<file path="config.mk">
export PLATFORM = asap7
export DESIGN_NAME = dds_sweep_ctrl
export DESIGN_NICKNAME = d
export VERILOG_FILES = /design/src/rtl/dds_sweep_ctrl.sv
export SDC_FILE = /design/constraint.sdc
export NUM_CORES = 1
export LEC_CHECK = 0
export BUFFER_PORTS_ARGS = -buffer_cell BUFx2_ASAP7_75t_R
export CORE_MARGIN = 1.2
export CORE_UTILIZATION = 35
export CORNER = TC
export CTS_BUF_LIST = BUFx8_ASAP7_75t_R
export DETAILED_ROUTE_END_ITERATION = 8
export GPL_TIMING_DRIVEN = 0
export MAX_ROUTING_LAYER = M5
export PLACE_DENSITY_LB_ADDON = 0.2
export SLEW_MARGIN = 20
export SYNTH_ARGS = -nofsm -noshare
export SYNTH_HDL_FRONTEND = slang
export SYNTH_SLANG_ARGS = --single-unit
</file>
<file path="constraint.sdc">
# times in ps, capacitances in fF
create_clock -name clk -period 920 [get_ports clk]
set_input_delay 92 -clock clk [delete_from_list [all_inputs] [get_ports clk]]
set_output_delay 92 -clock clk [all_outputs]
set_load 10 [all_outputs]
</file>
<file path="src/rtl/dds_sweep_ctrl.sv">
// Purpose: steps a DDS frequency word from f_start toward f_stop (single, sawtooth or triangle sweep).
// Latency: an accepted start shows K=f_start one cycle later; each K value is held dwell+1 cycles.
// Backpressure: none; start is only sampled in IDLE, and abort ends a sweep on the next edge.
module dds_sweep_ctrl (
  input  logic        clk,
  input  logic        rst,
  input  logic        start,
  input  logic        abort,
  input  logic [1:0]  mode,
  input  logic [31:0] f_start,
  input  logic [31:0] f_stop,
  input  logic [31:0] f_step,
  input  logic [15:0] dwell,
  input  logic [10:0] phase_cfg,
  output logic [31:0] K,
  output logic [10:0] P,
  output logic        busy,
  output logic        done,
  output logic        sweep_wrap,
  output logic        cfg_err
);

  typedef enum logic [1:0] {ST_IDLE, ST_RUN, ST_DONE} state_t;

  state_t      state, state_n;
  logic [31:0] k_n;
  logic [10:0] p_n;
  logic        busy_n, done_n, wrap_n, err_n;
  logic        dir_up, dir_up_n;
  logic [15:0] dwell_cnt, dwell_cnt_n;

  // Sweep settings captured at an accepted start, so later input changes do not matter
  logic [31:0] start_r, stop_r, step_r;
  logic [15:0] dwell_r;
  logic [1:0]  mode_r;
  logic [31:0] start_r_n, stop_r_n, step_r_n;
  logic [15:0] dwell_r_n;
  logic [1:0]  mode_r_n;

  // Endpoint tests use 33 bits so a 32-bit overflow is never mistaken for a legal step
  logic [32:0] up_sum, dn_lim;
  logic        up_ok, dn_ok;
  logic [31:0] k_dn;
  logic        is_saw, is_tri;

  assign up_sum = {1'b0, K} + {1'b0, step_r};
  assign dn_lim = {1'b0, start_r} + {1'b0, step_r};
  assign up_ok  = (up_sum <= {1'b0, stop_r});
  assign dn_ok  = ({1'b0, K} >= dn_lim);
  assign k_dn   = K - step_r;
  assign is_saw = (mode_r == 2'b01);
  assign is_tri = (mode_r == 2'b10);

  // Next-state and next-output logic; every output is registered below
  always_comb begin
    state_n     = state;
    k_n         = K;
    p_n         = P;
    busy_n      = busy;
    done_n      = 1'b0;
    wrap_n      = 1'b0;
    err_n       = 1'b0;
    dir_up_n    = dir_up;
    dwell_cnt_n = dwell_cnt;
    start_r_n   = start_r;
    stop_r_n    = stop_r;
    step_r_n    = step_r;
    dwell_r_n   = dwell_r;
    mode_r_n    = mode_r;

    case (state)
      ST_IDLE: begin
        busy_n = 1'b0;
        if (start) begin
          if (f_step == 32'd0 || f_start > f_stop) begin
            err_n = 1'b1;
          end else begin
            start_r_n   = f_start;
            stop_r_n    = f_stop;
            step_r_n    = f_step;
            dwell_r_n   = dwell;
            mode_r_n    = mode;
            k_n         = f_start;
            p_n         = phase_cfg;
            busy_n      = 1'b1;
            dwell_cnt_n = dwell;
            dir_up_n    = 1'b1;
            state_n     = ST_RUN;
          end
        end
      end

      ST_RUN: begin
        if (abort) begin
          state_n = ST_IDLE;
          k_n     = 32'd0;
          busy_n  = 1'b0;
        end else if (dwell_cnt != 16'd0) begin
          dwell_cnt_n = dwell_cnt - 16'd1;
        end else begin
          dwell_cnt_n = dwell_r;
          if (dir_up) begin
            if (up_ok) begin
              k_n = up_sum[31:0];
            end else if (is_saw) begin
              k_n    = start_r;
              wrap_n = 1'b1;
            end else if (is_tri) begin
              dir_up_n = 1'b0;
              wrap_n   = 1'b1;
              if (dn_ok) k_n = k_dn;
            end else begin
              // single sweep (mode 00 or 11): finish, K keeps its last value
              state_n = ST_DONE;
              busy_n  = 1'b0;
              done_n  = 1'b1;
            end
          end else begin
            // only a triangle sweep ever travels downward
            if (dn_ok) begin
              k_n = k_dn;
            end else begin
              dir_up_n = 1'b1;
              wrap_n   = 1'b1;
              if (up_ok) k_n = up_sum[31:0];
            end
          end
        end
      end

      ST_DONE: begin
        state_n = ST_IDLE;
        busy_n  = 1'b0;
        if (abort) k_n = 32'd0;
      end

      default: begin
        state_n = ST_IDLE;
        busy_n  = 1'b0;
      end
    endcase
  end

  // State, outputs and captured settings; reset overrides start and abort
  always_ff @(posedge clk) begin
    if (rst) begin
      state      <= ST_IDLE;
      K          <= 32'd0;
      P          <= 11'd0;
      busy       <= 1'b0;
      done       <= 1'b0;
      sweep_wrap <= 1'b0;
      cfg_err    <= 1'b0;
      dir_up     <= 1'b1;
      dwell_cnt  <= 16'd0;
      start_r    <= 32'd0;
      stop_r     <= 32'd0;
      step_r     <= 32'd0;
      dwell_r    <= 16'd0;
      mode_r     <= 2'b00;
    end else begin
      state      <= state_n;
      K          <= k_n;
      P          <= p_n;
      busy       <= busy_n;
      done       <= done_n;
      sweep_wrap <= wrap_n;
      cfg_err    <= err_n;
      dir_up     <= dir_up_n;
      dwell_cnt  <= dwell_cnt_n;
      start_r    <= start_r_n;
      stop_r     <= stop_r_n;
      step_r     <= step_r_n;
      dwell_r    <= dwell_r_n;
      mode_r     <= mode_r_n;
    end
  end

endmodule

</file>
==> impl_summary.log, run 1 <==
INFO  metric core = 839 um2
INFO  metric pin_count = 176
INFO  metric post_synth_xor_area_fraction = 12.3%
INFO  metric critical_path.cell_chain = INVx1 > FAx1 > XNOR2x2 > OA21x2 > AO221x1 > AO222x2 > OA211x2 > AOI211x1 > OR4x1 > AO211x2 > AO211x2 > AO211x2 > AND2x2 > BUFx2 > AO21x1 > AOI211x1 > OA211x2
INFO  metric cell_accounting_for_the_most_synthesized_area = DFFHQNx1_ASAP7_75t_R
INFO  metric synth_adder_area_share = 3.29%
INFO  metric gate_count_after_technology_mapping = 2454
INFO  metric timing.critical_path.depth = 17
INFO  metric synth_area_per_cell = 0.121 um2
INFO  metric clk_transition_reported_paths = 23 ps
INFO  metric share_of_the_synthesized_area_in_compound_gates_ao_oa_aoi_oai = 32.0%
INFO  metric synth_top_area_share = 17.7%
INFO  metric yosys_register_bits = 180
INFO  metric period_needed = 785 ps
INFO  metric setup.worst_path.start_class = flip-flop
INFO  metric worstPathMaxFanout = 10
INFO  metric rows = 107
INFO  metric antennaDiodeCount = 0
INFO  metric status = finished, final reports clean
INFO  metric floorplan.die.height = 31.5 um
INFO  metric post_drt_wl_per_cell = 3.62 um
INFO  metric pwr-share-seq = 21.7%
INFO  metric floorplan.die.width = 31.5 um
INFO  metric cts_tree = built
INFO  metric hold_violations = 0
INFO  metric most_common_cell_in_the_synthesized_netlist = NAND2x1_ASAP7_75t_R
INFO  metric power_per_cell_area = 4190 nW/um2
INFO  metric dp_slack = 163 ps
INFO  metric io_buffers = 175
INFO  metric cp_num_buf_inv = 2
INFO  metric ctsResizeCount = 0
INFO  metric maximum_achievable_frequency = 1.27 GHz
INFO  metric power_switching_share = 44.9%
INFO  metric routed_wl = 10600 um
INFO  metric clock_tree.htree_level_count = 4
INFO  metric drt_pre_antenna_iters = 8
INFO  metric unrepaired_setup_endpoints_after_global_routing = no
INFO  metric worst_ir_drop_vdd = 1.16 mV
INFO  metric cts-root-to-sink-buffers = 2
INFO  metric drc = 0
INFO  metric arrival = 852 ps
INFO  metric ys.flop_type = DFFHQNx1_ASAP7_75t_R
INFO  metric vias = 26.2k
INFO  metric synth.cells.most_frequent = NAND2x1_ASAP7_75t_R, OA211x2_ASAP7_75t_R, DFFHQNx1_ASAP7_75t_R
INFO  metric clkSinkCount = 180
INFO  metric reported_net_switching_power = 0.607 mW
INFO  metric p_total = 1.35 mW
INFO  metric instance_count_along_the_most_critical_hold_path = 2
INFO  metric path_delay_family = compound AO/OA/AOI/OAI gates
INFO  metric synthSimpleGateAreaFrac = 27.1%
INFO  metric tritoncts.num_buffers = 17
INFO  metric ant_nets = 0
INFO  metric grt.overflow.total = 0
INFO  metric first_iter_violations = 678
INFO  metric cts_setup_buffers = 0
INFO  metric sequential_cell_area_fraction_in_the_yosys_report = 17.7%
INFO  metric via_per_inst = 8.95
INFO  metric combinational_family_with_the_most_area_after_synthesis = compound AO/OA/AOI/OAI gates
INFO  metric place.gp.congestion = 0.683
INFO  metric post-route-util = 38.5%
INFO  metric critPathMaxStageDelay = 107 ps
INFO  metric pin_count_of_the_biggest_net_entering_global_routing = 18
INFO  metric timing.final.setup_violations = 0
INFO  metric cell_int_power = 0.745 mW
INFO  metric crit-reg2reg-capture = K[10]
INFO  metric min-delay-start = phase_cfg[2]
INFO  metric crit_share_post_route = 85.4%
INFO  metric fp.dieArea = 993 um2
INFO  metric reg2reg_setup_slack = 135 ps
INFO  metric synth_cell_types = 52
INFO  metric first_global_vias = 22.4k
INFO  metric final_max_slew_viol_count = 0
INFO  metric worst-endpoint-required = 987 ps
INFO  metric worstSetupPathType = reg -> reg
INFO  metric clock_latency = 75 ps
INFO  metric drv.max_cap_violation_count = 0
INFO  metric whs_endpoint = P[2]
INFO  metric slowest_stage_cell_cp = FAx1_ASAP7_75t_R
INFO  metric synth.top_cells.by_area = DFFHQNx1_ASAP7_75t_R, OA211x2_ASAP7_75t_R, NAND2x1_ASAP7_75t_R
INFO  metric syn_nets = 2587
INFO  metric cts.root.buffer_cell = BUFx8_ASAP7_75t_R
INFO  metric tns = 0 ps
INFO  metric power_frac_comb = 65.0%
INFO  metric max_slew.worst_pin.slew = 127 ps
INFO  metric cp_common_cell = AO211x2_ASAP7_75t_R
INFO  metric fin_nets = 2781
INFO  metric cp-end-kind = flip-flop
INFO  metric layout_setup_ws = 135 ps
INFO  metric global_route.usage.total = 16.0%
INFO  metric clkPwrFrac = 13.3%
INFO  metric place.detailed.hpwl = 8660 um
INFO  metric ys_async_sr_fraction = 0%
INFO  metric synth_warnings = 1
INFO  metric initial_core_util = 35.4%
INFO  metric power_leakage = 276 nW
INFO  metric fin_skew = 7.51 ps
INFO  metric hold_class = in -> reg
INFO  metric synthToLayoutAreaGrowth = 8.78%
INFO  metric r2r_cells = 17
INFO  metric worst_hold_slack = 46.8 ps
INFO  metric fillerInstances = 4159
INFO  metric drive_above_1_share = 47.0%
INFO  metric worst_r2r_startpoint = K[1]
INFO  metric first_pass_grt_wire_length = 14600 um
INFO  metric synth_area = 297 um2
INFO  metric slew_headroom = 60.2%
INFO  metric cts.hold.buffers_added = 0
[registers in the layout, summed over array words and instances (netlist names)]
| name | flops |
|---|---|
| dwell_r | 16 |
| sweep_wrap | 1 |
| step_r | 32 |
| dir_up | 1 |
| busy | 1 |
| start_r | 32 |
| cfg_err | 1 |
| done | 1 |
| dwell_cnt | 16 |
| P | 11 |
| K | 32 |
| mode_r | 2 |
| state | 2 |
| stop_r | 32 |
[cells by family (layout without fill, tap and decap cells)]
family,count (synthesis),in the layout
simple gates,866,866
compound gates,761,761
buf+inv,348,554
xor+xnor,227,227
flops,180,180
fa+ha+maj,72,72
[worst reg2reg max path: stages (launching register included)]
cell                  delay [ps]
DFFHQNx1_ASAP7_75t_R          79
INVx1_ASAP7_75t_R             49
FAx1_ASAP7_75t_R             107
XNOR2x2_ASAP7_75t_R           51
OA21x2_ASAP7_75t_R            19
AO221x1_ASAP7_75t_R           31
AO222x2_ASAP7_75t_R           41
OA211x2_ASAP7_75t_R           37
AOI211x1_ASAP7_75t_R          24
OR4x1_ASAP7_75t_R             29
AO211x2_ASAP7_75t_R           31
AO211x2_ASAP7_75t_R           29
AO211x2_ASAP7_75t_R           49
AND2x2_ASAP7_75t_R            37
BUFx2_ASAP7_75t_R             35
AO21x1_ASAP7_75t_R            51
AOI211x1_ASAP7_75t_R          36
OA211x2_ASAP7_75t_R           40
[how the worst max path moves through the flow]
stage                          from        to  slack, ps
after global placement         K[1]     K[10]        169
after global routing      step_r[1]     K[10]        135
after detailed placement       K[1]     K[10]        163
after floorplan                K[1]  state[1]        212
final                          K[1]     K[10]        135
after CTS                      K[1]     K[10]        157
[final cells by class]
| type | instances | area (um2) | area share, % |
|---|---|---|---|
| flip-flops and latches | 180 | 52.5 | 16.3 |
| well taps | 268 | 7.81 | 2.42 |
| multi-input cells | 1926 | 222 | 68.7 |
| inverters | 159 | 6.95 | 2.15 |
| plain buffers | 189 | 15.5 | 4.81 |
| clock inverters | 13 | 2.33 | 0.723 |
| clock buffers | 18 | 3.15 | 0.976 |
| repair buffers | 175 | 12.8 | 3.95 |
[stage by stage]
step / cells / area (um2)
floorplan: 2454 / 297
global placement: 2897 / 317
detailed placement: 2897 / 317
CTS: 2928 / 323
global route: 2928 / 323
finish: 2928 / 323
[power groups by stage]
stage	clock network (mW)	registers, mW	logic [mW]
global placement	0	0.302	0.860
global route	0.186	0.295	0.902
floorplan	0	0.298	0.723
finish	0.180	0.293	0.879
detailed placement	0	0.302	0.864
CTS	0.179	0.293	0.868
[routing by layer]
layer | global-route usage (%) | routed length (um)
M3 | 25.5 | 5180
M4 | 3.91 | 1090
M2 | 27.6 | 3980
M5 | 2.67 | 342
M6 | - | 0
M7 | - | 0
[placed cells by master, fill, tap and decap left out, types with 7 or more instances in the layout]
cell type             synthesis  routed
MAJx2_ASAP7_75t_R            67      67
AND4x1_ASAP7_75t_R           52      52
AO21x1_ASAP7_75t_R          133     133
XOR2x2_ASAP7_75t_R           76      76
BUFx2_ASAP7_75t_R           136     311
AO31x2_ASAP7_75t_R           11      11
DFFHQNx1_ASAP7_75t_R        180     180
OA211x2_ASAP7_75t_R         232     232
BUFx4f_ASAP7_75t_R            7       7
BUFx6f_ASAP7_75t_R           13      13
OA22x2_ASAP7_75t_R           24      24
NOR2x1_ASAP7_75t_R           71      71
INVx1_ASAP7_75t_R           159     160
AND3x1_ASAP7_75t_R           74      74
AOI21x1_ASAP7_75t_R          36      36
AOI22x1_ASAP7_75t_R          22      22
XNOR2x1_ASAP7_75t_R          12      12
BUFx8_ASAP7_75t_R             0      18
XNOR2x2_ASAP7_75t_R         138     138
AOI221x1_ASAP7_75t_R         11      11
NAND3x1_ASAP7_75t_R          14      14
AND5x1_ASAP7_75t_R           14      14
AO32x1_ASAP7_75t_R           14      14
OAI22x1_ASAP7_75t_R          29      29
OA31x2_ASAP7_75t_R           13      13
NOR3x1_ASAP7_75t_R           11      11
OAI21x1_ASAP7_75t_R          49      49
OR3x1_ASAP7_75t_R            70      70
OR2x2_ASAP7_75t_R            74      74
AO22x1_ASAP7_75t_R           18      18
AOI211x1_ASAP7_75t_R         33      33
OR5x1_ASAP7_75t_R            24      24
NAND2x1_ASAP7_75t_R         307     307
OR4x1_ASAP7_75t_R            44      44
OA21x2_ASAP7_75t_R           76      76
BUFx3_ASAP7_75t_R            33      33
AO221x1_ASAP7_75t_R          28      28
AO211x2_ASAP7_75t_R          15      15
AND2x2_ASAP7_75t_R          102     102
Power figures use the tool's default switching activity.
==> inputs of run 2 (changes only) <==
--- a/config.mk
+++ b/config.mk
@@ -14,6 +14,7 @@
 export GPL_TIMING_DRIVEN = 0
 export MAX_ROUTING_LAYER = M5
 export PLACE_DENSITY_LB_ADDON = 0.2
+export RECOVER_POWER = 100
 export SLEW_MARGIN = 20
 export SYNTH_ARGS = -nofsm -noshare
 export SYNTH_HDL_FRONTEND = slang
==> run 2 against run 1 <==
Compared with the run above: clock skew decreased by 0.44 ps; die area unchanged; non-clock buffer count unchanged; sequential power about the same; worst setup slack got worse by 37 ps; global-route usage unchanged; routed wire length about the same; cell count unchanged; register-to-register slack got worse by 37 ps; power decreased by 0.67%; critical path depth increased by 1.
==> impl_summary.log, run 2 (same netlist as run 1, synthesis figures left out) <==
INFO  metric cp-end-kind = flip-flop (unchanged)
INFO  metric power_per_cell_area = 4170 nW/um2 (was 4190 nW/um2)
INFO  metric cts.hold.buffers_added = 0 (unchanged)
INFO  metric slew_headroom = 60.5% (was 60.2%)
INFO  metric worst_hold_slack = 46.9 ps (was 46.8 ps)
INFO  metric worst_ir_drop_vdd = 1.16 mV (about the same)
INFO  metric antennaDiodeCount = 0 (unchanged)
INFO  metric hold_violations = 0 (unchanged)
INFO  metric timing.final.setup_violations = 0 (unchanged)
INFO  metric power_switching_share = 45.0% (was 44.9%)
INFO  metric drive_above_1_share = 46.9% (was 47.0%)
INFO  metric ctsResizeCount = 0 (unchanged)
INFO  metric clock_latency = 74 ps (was 75 ps)
INFO  metric period_needed = 822 ps (was 785 ps)
INFO  metric critPathMaxStageDelay = 81 ps (was 107 ps)
INFO  metric power_frac_comb = 64.8% (was 65.0%)
INFO  metric grt.overflow.total = 0 (unchanged)
INFO  metric place.gp.congestion = 0.683 (unchanged)
INFO  metric slowest_stage_cell_cp = DFFHQNx1_ASAP7_75t_R (was FAx1_ASAP7_75t_R)
INFO  metric clkPwrFrac = 13.4% (was 13.3%)
INFO  metric final_max_slew_viol_count = 0 (unchanged)
INFO  metric route.m4.wl = 1090 um (about the same)
INFO  metric floorplan.die.width = 31.5 um (unchanged)
INFO  metric cts_setup_buffers = 0 (unchanged)
INFO  metric multi_input_area = 222 um2 (about the same)
INFO  metric ant_nets = 0 (unchanged)
INFO  metric max_slew.worst_pin.slew = 126 ps (was 127 ps)
INFO  metric post-route-util = 38.3% (was 38.5%)
INFO  metric cts_tree = built (unchanged)
INFO  metric crit_share_post_route = 89.4% (was 85.4%)
INFO  metric worst_r2r_startpoint = K[1] (unchanged)
INFO  metric global_route.usage.total = 16.0% (unchanged)
INFO  metric status = finished, final reports clean (unchanged)
INFO  metric crit_path_start = K[1] (unchanged)
INFO  metric m3_length = 5180 um (about the same)
INFO  metric core = 839 um2 (unchanged)
INFO  metric first_iter_violations = 716 (was 678)
INFO  metric post_drt_wl_per_cell = 3.62 um (about the same)
INFO  metric worstSetupPathType = reg -> reg (unchanged)
INFO  metric r2r_cells = 18 (was 17)
INFO  metric initial_core_util = 35.4% (unchanged)
INFO  metric drv.max_cap_violation_count = 0 (unchanged)
INFO  metric arrival = 888 ps (was 852 ps)
INFO  metric detailed_place.area = 317 um2 (unchanged)
INFO  metric first_pass_grt_wire_length = 14600 um (unchanged)
INFO  metric clock_tree.htree_level_count = 4 (unchanged)
INFO  metric dp_slack = 163 ps (unchanged)
INFO  metric cp_num_buf_inv = 3 (was 2)
INFO  metric fin_nets = 2781 (unchanged)
INFO  metric drt_pre_antenna_iters = 7 (was 8)
INFO  metric clkSinkCount = 180 (unchanged)
INFO  metric path_delay_family = compound AO/OA/AOI/OAI gates (unchanged)
INFO  metric timing.critical_path.depth = 18 (was 17)
INFO  metric fp.dieArea = 993 um2 (unchanged)
INFO  metric worstPathMaxFanout = 10 (unchanged)
INFO  metric tritoncts.num_buffers = 17 (unchanged)
INFO  metric setup.worst_path.end = K[13] (was K[10])
INFO  metric p_total = 1.34 mW (was 1.35 mW)
INFO  metric fin_skew = 7.07 ps (was 7.51 ps)
INFO  metric routed_wl = 10600 um (about the same)
INFO  metric pin_count = 176 (unchanged)
INFO  metric pwr-share-seq = 21.8% (was 21.7%)
INFO  metric critical_path.cell_chain = INVx1 > FAx1 > MAJx2 > MAJx2 > OA21x2 > BUFx2 > AOI21x1 > OA211x2 > AOI211x1 > XNOR2x2 > OR4x1 > AO211x2 > AO211x2 > AO21x1 > BUFx2 > OR3x1 > OA211x2 > OA211x2 (was INVx1 > FAx1 > XNOR2x2 > OA21x2 > AO221x1 > AO222x2 > OA211x2 > AOI211x1 > OR4x1 > AO211x2 > AO211x2 > AO211x2 > AND2x2 > BUFx2 > AO21x1 > AOI211x1 > OA211x2)
INFO  metric tns = 0 ps (unchanged)
INFO  metric final_cells = 2928 (unchanged)
INFO  metric final-seq-area = 52.5 um2 (unchanged)
INFO  metric layout_setup_ws = 97.7 ps (was 135 ps)
INFO  metric rows = 107 (unchanged)
INFO  metric floorplan.die.height = 31.5 um (unchanged)
INFO  metric cp_common_cell = OA211x2_ASAP7_75t_R (was AO211x2_ASAP7_75t_R)
INFO  metric via_per_inst = 8.88 (was 8.95)
INFO  metric place.detailed.hpwl = 8660 um (unchanged)
INFO  metric reg2reg_setup_slack = 98 ps (was 135 ps)
INFO  metric unrepaired_setup_endpoints_after_global_routing = no (unchanged)
INFO  metric worst-endpoint-required = 986 ps (was 987 ps)
INFO  metric vias = 26.0k (was 26.2k)
INFO  metric cell_int_power = 0.738 mW (was 0.745 mW)
INFO  metric maximum_achievable_frequency = 1.22 GHz (was 1.27 GHz)
INFO  metric hold_class = in -> reg (unchanged)
INFO  metric final_cell_mix = BUFx2_ASAP7_75t_R, NAND2x1_ASAP7_75t_R, OA211x2_ASAP7_75t_R (unchanged)
INFO  metric stdcell_area = 322 um2 (was 323 um2)
INFO  metric fillerInstances = 4178 (was 4159)
INFO  metric power_leakage = 273 nW (was 276 nW)
INFO  metric wl_m2 = 3990 um (was 3980 um)
INFO  metric highest-signal-layer = M5 (unchanged)
INFO  metric reported_net_switching_power = 0.604 mW (was 0.607 mW)
INFO  metric setup.worst_path.start_class = flip-flop (unchanged)
INFO  metric first_global_vias = 22.4k (unchanged)
INFO  metric io_buffers = 175 (unchanged)
INFO  metric pin_count_of_the_biggest_net_entering_global_routing = 18 (unchanged)
INFO  metric crit-reg2reg-capture = K[13] (was K[10])
INFO  metric synthToLayoutAreaGrowth = 8.47% (was 8.78%)
INFO  metric clk_transition_reported_paths = 23 ps (about the same)
INFO  metric mostFrequentLayoutCell = BUFx2_ASAP7_75t_R (unchanged)
INFO  metric cts.root.buffer_cell = BUFx8_ASAP7_75t_R (unchanged)
INFO  metric placedCellCount = 2897 (unchanged)
INFO  metric cts-root-to-sink-buffers = 2 (unchanged)
INFO  metric drc = 0 (unchanged)
run 2: cell count changes in the layout (fill, tap and decap cells not counted):
cell	change
NAND2x1_ASAP7_75t_R	+1
NAND2x2_ASAP7_75t_R	-1
AO21x2_ASAP7_75t_R	-1
BUFx3_ASAP7_75t_R	-15
BUFx6f_ASAP7_75t_R	-7
BUFx4f_ASAP7_75t_R	-3
BUFx2_ASAP7_75t_R	+25
AO21x1_ASAP7_75t_R	+1
run 2: layout make-up:
class	count	share of cell area (%)
multi-input cells	1926	68.9
plain buffers	189	4.55
clock inverters	13	0.725
flip-flops and latches	180	16.3
inverters	159	2.16
clock buffers	18	0.979
well taps	268	2.43
repair buffers	175	3.96
run 2: how the worst min path moves through the flow:
| stage | slack, ps | cells past startpoint | startpoint | to |
|---|---|---|---|---|
| floorplan | 60 | 1 | dwell_cnt[4] | dwell_cnt[4] |
| global placement | 62 | 1 | dwell_cnt[6] | dwell_cnt[6] |
| detailed placement | 62 | 1 | dwell_cnt[6] | dwell_cnt[6] |
| CTS | 41 | 3 | dwell[12] | dwell_cnt[12] |
| global route | 39 | 2 | phase_cfg[10] | P[10] |
| finish | 47 | 2 | phase_cfg[10] | P[10] |
run 2: routing by layer:
metal | global-route usage, % | up-vias
M4 | 3.91 | 255
M5 | 2.67 | 0
M7 | - | -
M2 | 27.6 | 14700
M6 | - | 0
M1 | - | 9230
M3 | 25.5 | 1838
run 2: power groups by stage:
stage	combinational [mW]	clock [mW]	sequential [mW]
after floorplan	0.723	0	0.298
after global placement	0.860	0	0.302
after detailed placement	0.864	0	0.302
after CTS	0.868	0.179	0.293
after global routing	0.895	0.186	0.295
final	0.870	0.180	0.293
==> inputs of run 3 (changes only) <==
--- a/config.mk
+++ b/config.mk
@@ -6,6 +6,7 @@
 export NUM_CORES = 1
 export LEC_CHECK = 0
 export BUFFER_PORTS_ARGS = -buffer_cell BUFx2_ASAP7_75t_R
+export CORE_ASPECT_RATIO = 2
 export CORE_MARGIN = 1.2
 export CORE_UTILIZATION = 35
 export CORNER = TC
==> run 3 against run 2 <==
Compared with the run above: sequential power about the same; first-iteration DRC count decreased by 19%; clock skew up 2.6 ps; critical path depth up 1; core utilization increased by 0.30 points; highest routed layer unchanged.
==> impl_summary.log, run 3 (same netlist as run 1, synthesis figures left out) <==
INFO  metric drt_pre_antenna_iters = 4 (was 7)
INFO  metric fillerInstances = 4258 (was 4178)
INFO  metric synthToLayoutAreaGrowth = 8.97% (was 8.47%)
INFO  metric global_route.usage.total = 16.5% (was 16.0%)
INFO  metric m3_length = 6160 um (was 5180 um)
INFO  metric place.gp.congestion = 0.724 (was 0.683)
INFO  metric worst_ir_drop_vdd = 1.62 mV (was 1.16 mV)
INFO  metric arrival = 866 ps (was 888 ps)
INFO  metric first_pass_grt_wire_length = 15100 um (was 14600 um)
INFO  metric routed_wl = 10900 um (was 10600 um)
INFO  metric initial_core_util = 35.5% (was 35.4%)
INFO  metric final_max_slew_viol_count = 0 (unchanged)
INFO  metric io_buffers = 175 (unchanged)
INFO  metric wl_m2 = 3210 um (was 3990 um)
INFO  metric status = finished, final reports clean (unchanged)
INFO  metric post_drt_wl_per_cell = 3.69 um (was 3.62 um)
INFO  metric clkSinkCount = 180 (unchanged)
INFO  metric via_per_inst = 8.55 (was 8.88)
INFO  metric hold_violations = 0 (unchanged)
INFO  metric tns = 0 ps (unchanged)
INFO  metric worstPathMaxFanout = 10 (unchanged)
INFO  metric floorplan.die.height = 43.6 um (was 31.5 um)
INFO  metric route.m4.wl = 616 um (was 1090 um)
INFO  metric cts_tree = built (unchanged)
INFO  metric maximum_achievable_frequency = 1.24 GHz (was 1.22 GHz)
INFO  metric fin_skew = 9.69 ps (was 7.07 ps)
INFO  metric final-seq-area = 52.5 um2 (unchanged)
INFO  metric multi_input_area = 222 um2 (unchanged)
INFO  metric ant_nets = 0 (unchanged)
INFO  metric cts_setup_buffers = 0 (unchanged)
INFO  metric max_slew.worst_pin.slew = 137 ps (was 126 ps)
INFO  metric worstSetupPathType = reg -> reg (unchanged)
INFO  metric clock_tree.htree_level_count = 4 (unchanged)
INFO  metric drive_above_1_share = 46.9% (about the same)
INFO  metric period_needed = 807 ps (was 822 ps)
INFO  metric ctsResizeCount = 0 (unchanged)
INFO  metric pin_count = 176 (unchanged)
INFO  metric clk_transition_reported_paths = 23 ps (about the same)
INFO  metric drc = 0 (unchanged)
INFO  metric p_total = 1.35 mW (was 1.34 mW)
INFO  metric worst_hold_slack = 42.2 ps (was 46.9 ps)
INFO  metric cts.hold.buffers_added = 0 (unchanged)
INFO  metric tritoncts.num_buffers = 17 (unchanged)
INFO  metric first_iter_violations = 579 (was 716)
INFO  metric rows = 151 (was 107)
INFO  metric first_global_vias = 23.0k (was 22.4k)
INFO  metric unrepaired_setup_endpoints_after_global_routing = no (unchanged)
INFO  metric final_cell_mix = BUFx2_ASAP7_75t_R, NAND2x1_ASAP7_75t_R, OA211x2_ASAP7_75t_R (unchanged)
INFO  metric cts.root.buffer_cell = BUFx8_ASAP7_75t_R (unchanged)
INFO  metric cts-root-to-sink-buffers = 2 (unchanged)
INFO  metric slew_headroom = 57.3% (was 60.5%)
INFO  metric mostFrequentLayoutCell = BUFx2_ASAP7_75t_R (unchanged)
INFO  metric timing.final.setup_violations = 0 (unchanged)
INFO  metric worst-endpoint-required = 979 ps (was 986 ps)
INFO  metric clock_latency = 75 ps (was 74 ps)
INFO  metric grt.overflow.total = 0 (unchanged)
INFO  metric fp.dieArea = 1000 um2 (was 993 um2)
INFO  metric vias = 25.3k (was 26.0k)
INFO  metric cp-end-kind = flip-flop (unchanged)
INFO  metric core = 837 um2 (was 839 um2)
INFO  metric place.detailed.hpwl = 9300 um (was 8660 um)
INFO  metric fin_nets = 2781 (unchanged)
INFO  metric crit_share_post_route = 87.7% (was 89.4%)
INFO  metric power_leakage = 274 nW (was 273 nW)
INFO  metric floorplan.die.width = 23.0 um (was 31.5 um)
INFO  metric drv.max_cap_violation_count = 0 (unchanged)
INFO  metric power_per_cell_area = 4180 nW/um2 (was 4170 nW/um2)
INFO  metric antennaDiodeCount = 0 (unchanged)
INFO  metric setup.worst_path.start_class = flip-flop (unchanged)
INFO  metric hold_class = in -> reg (unchanged)
INFO  metric pin_count_of_the_biggest_net_entering_global_routing = 19 (was 18)
-- run 3: final timing paths --
kind                startpoint            to  slack (ps)  cells past startpoint
setup / recovery          K[1]      state[1]         113                     19
setup reg to reg          K[1]      state[1]         113                     19
hold / removal           start       cfg_err          42                      2
hold reg to reg   dwell_cnt[6]  dwell_cnt[6]          64                      1
-- run 3: cell type report --
class | instances | share of cell area [%]
multi-input cells | 1926 | 68.6
flip-flops and latches | 180 | 16.2
plain buffers | 189 | 4.54
repair buffers | 175 | 3.95
well taps | 302 | 2.72
inverters | 159 | 2.15
clock buffers | 18 | 0.974
clock inverters | 14 | 0.870
-- run 3: worst max-delay path: stages, from the launching register on --
cell	delay, ps
DFFHQNx1_ASAP7_75t_R	84
INVx1_ASAP7_75t_R	45
FAx1_ASAP7_75t_R	52
MAJx2_ASAP7_75t_R	36
MAJx2_ASAP7_75t_R	31
OA21x2_ASAP7_75t_R	28
BUFx2_ASAP7_75t_R	35
AOI21x1_ASAP7_75t_R	23
OA211x2_ASAP7_75t_R	39
AOI211x1_ASAP7_75t_R	44
XNOR2x2_ASAP7_75t_R	47
OR4x1_ASAP7_75t_R	42
AO211x2_ASAP7_75t_R	28
AO211x2_ASAP7_75t_R	38
NAND2x1_ASAP7_75t_R	24
BUFx2_ASAP7_75t_R	39
BUFx2_ASAP7_75t_R	46
AND2x2_ASAP7_75t_R	31
AND4x1_ASAP7_75t_R	44
AND3x1_ASAP7_75t_R	28
-- run 3: through the flow --
| step | instance area, um2 | std cells | setup WS (ps) | utilization, % |
|---|---|---|---|---|
| 6_report | 323 | 2963 | 113 | 38.6 |
| 5_1_grt | 323 | 2963 | 103 | 38.6 |
| 4_1_cts | 324 | 2963 | 158 | 38.8 |
| 3_5_place_dp | 318 | 2931 | 165 | 38.0 |
| 3_3_place_gp | 318 | 2931 | 168 | 38.0 |
| 2_1_floorplan | 297 | 2454 | 212 | - |
-- run 3: report_power, final --
group	internal [mW]	switching (mW)	leakage, nW	total [mW]
Sequential	0.269	0.0252	40.5	0.295
Clock	0.0771	0.106	6.37	0.183
Combinational	0.394	0.482	227	0.876
-- run 3: routing by layer --
metal,vias to the layer above,share of wire [%],global-route usage (%)
M1,9238,-,-
M2,14300,29,21.2
M3,1505,56,30.9
M4,279,5.6,1.80
M5,0,8.7,6.94
M6,0,0,-
M7,-,0,-
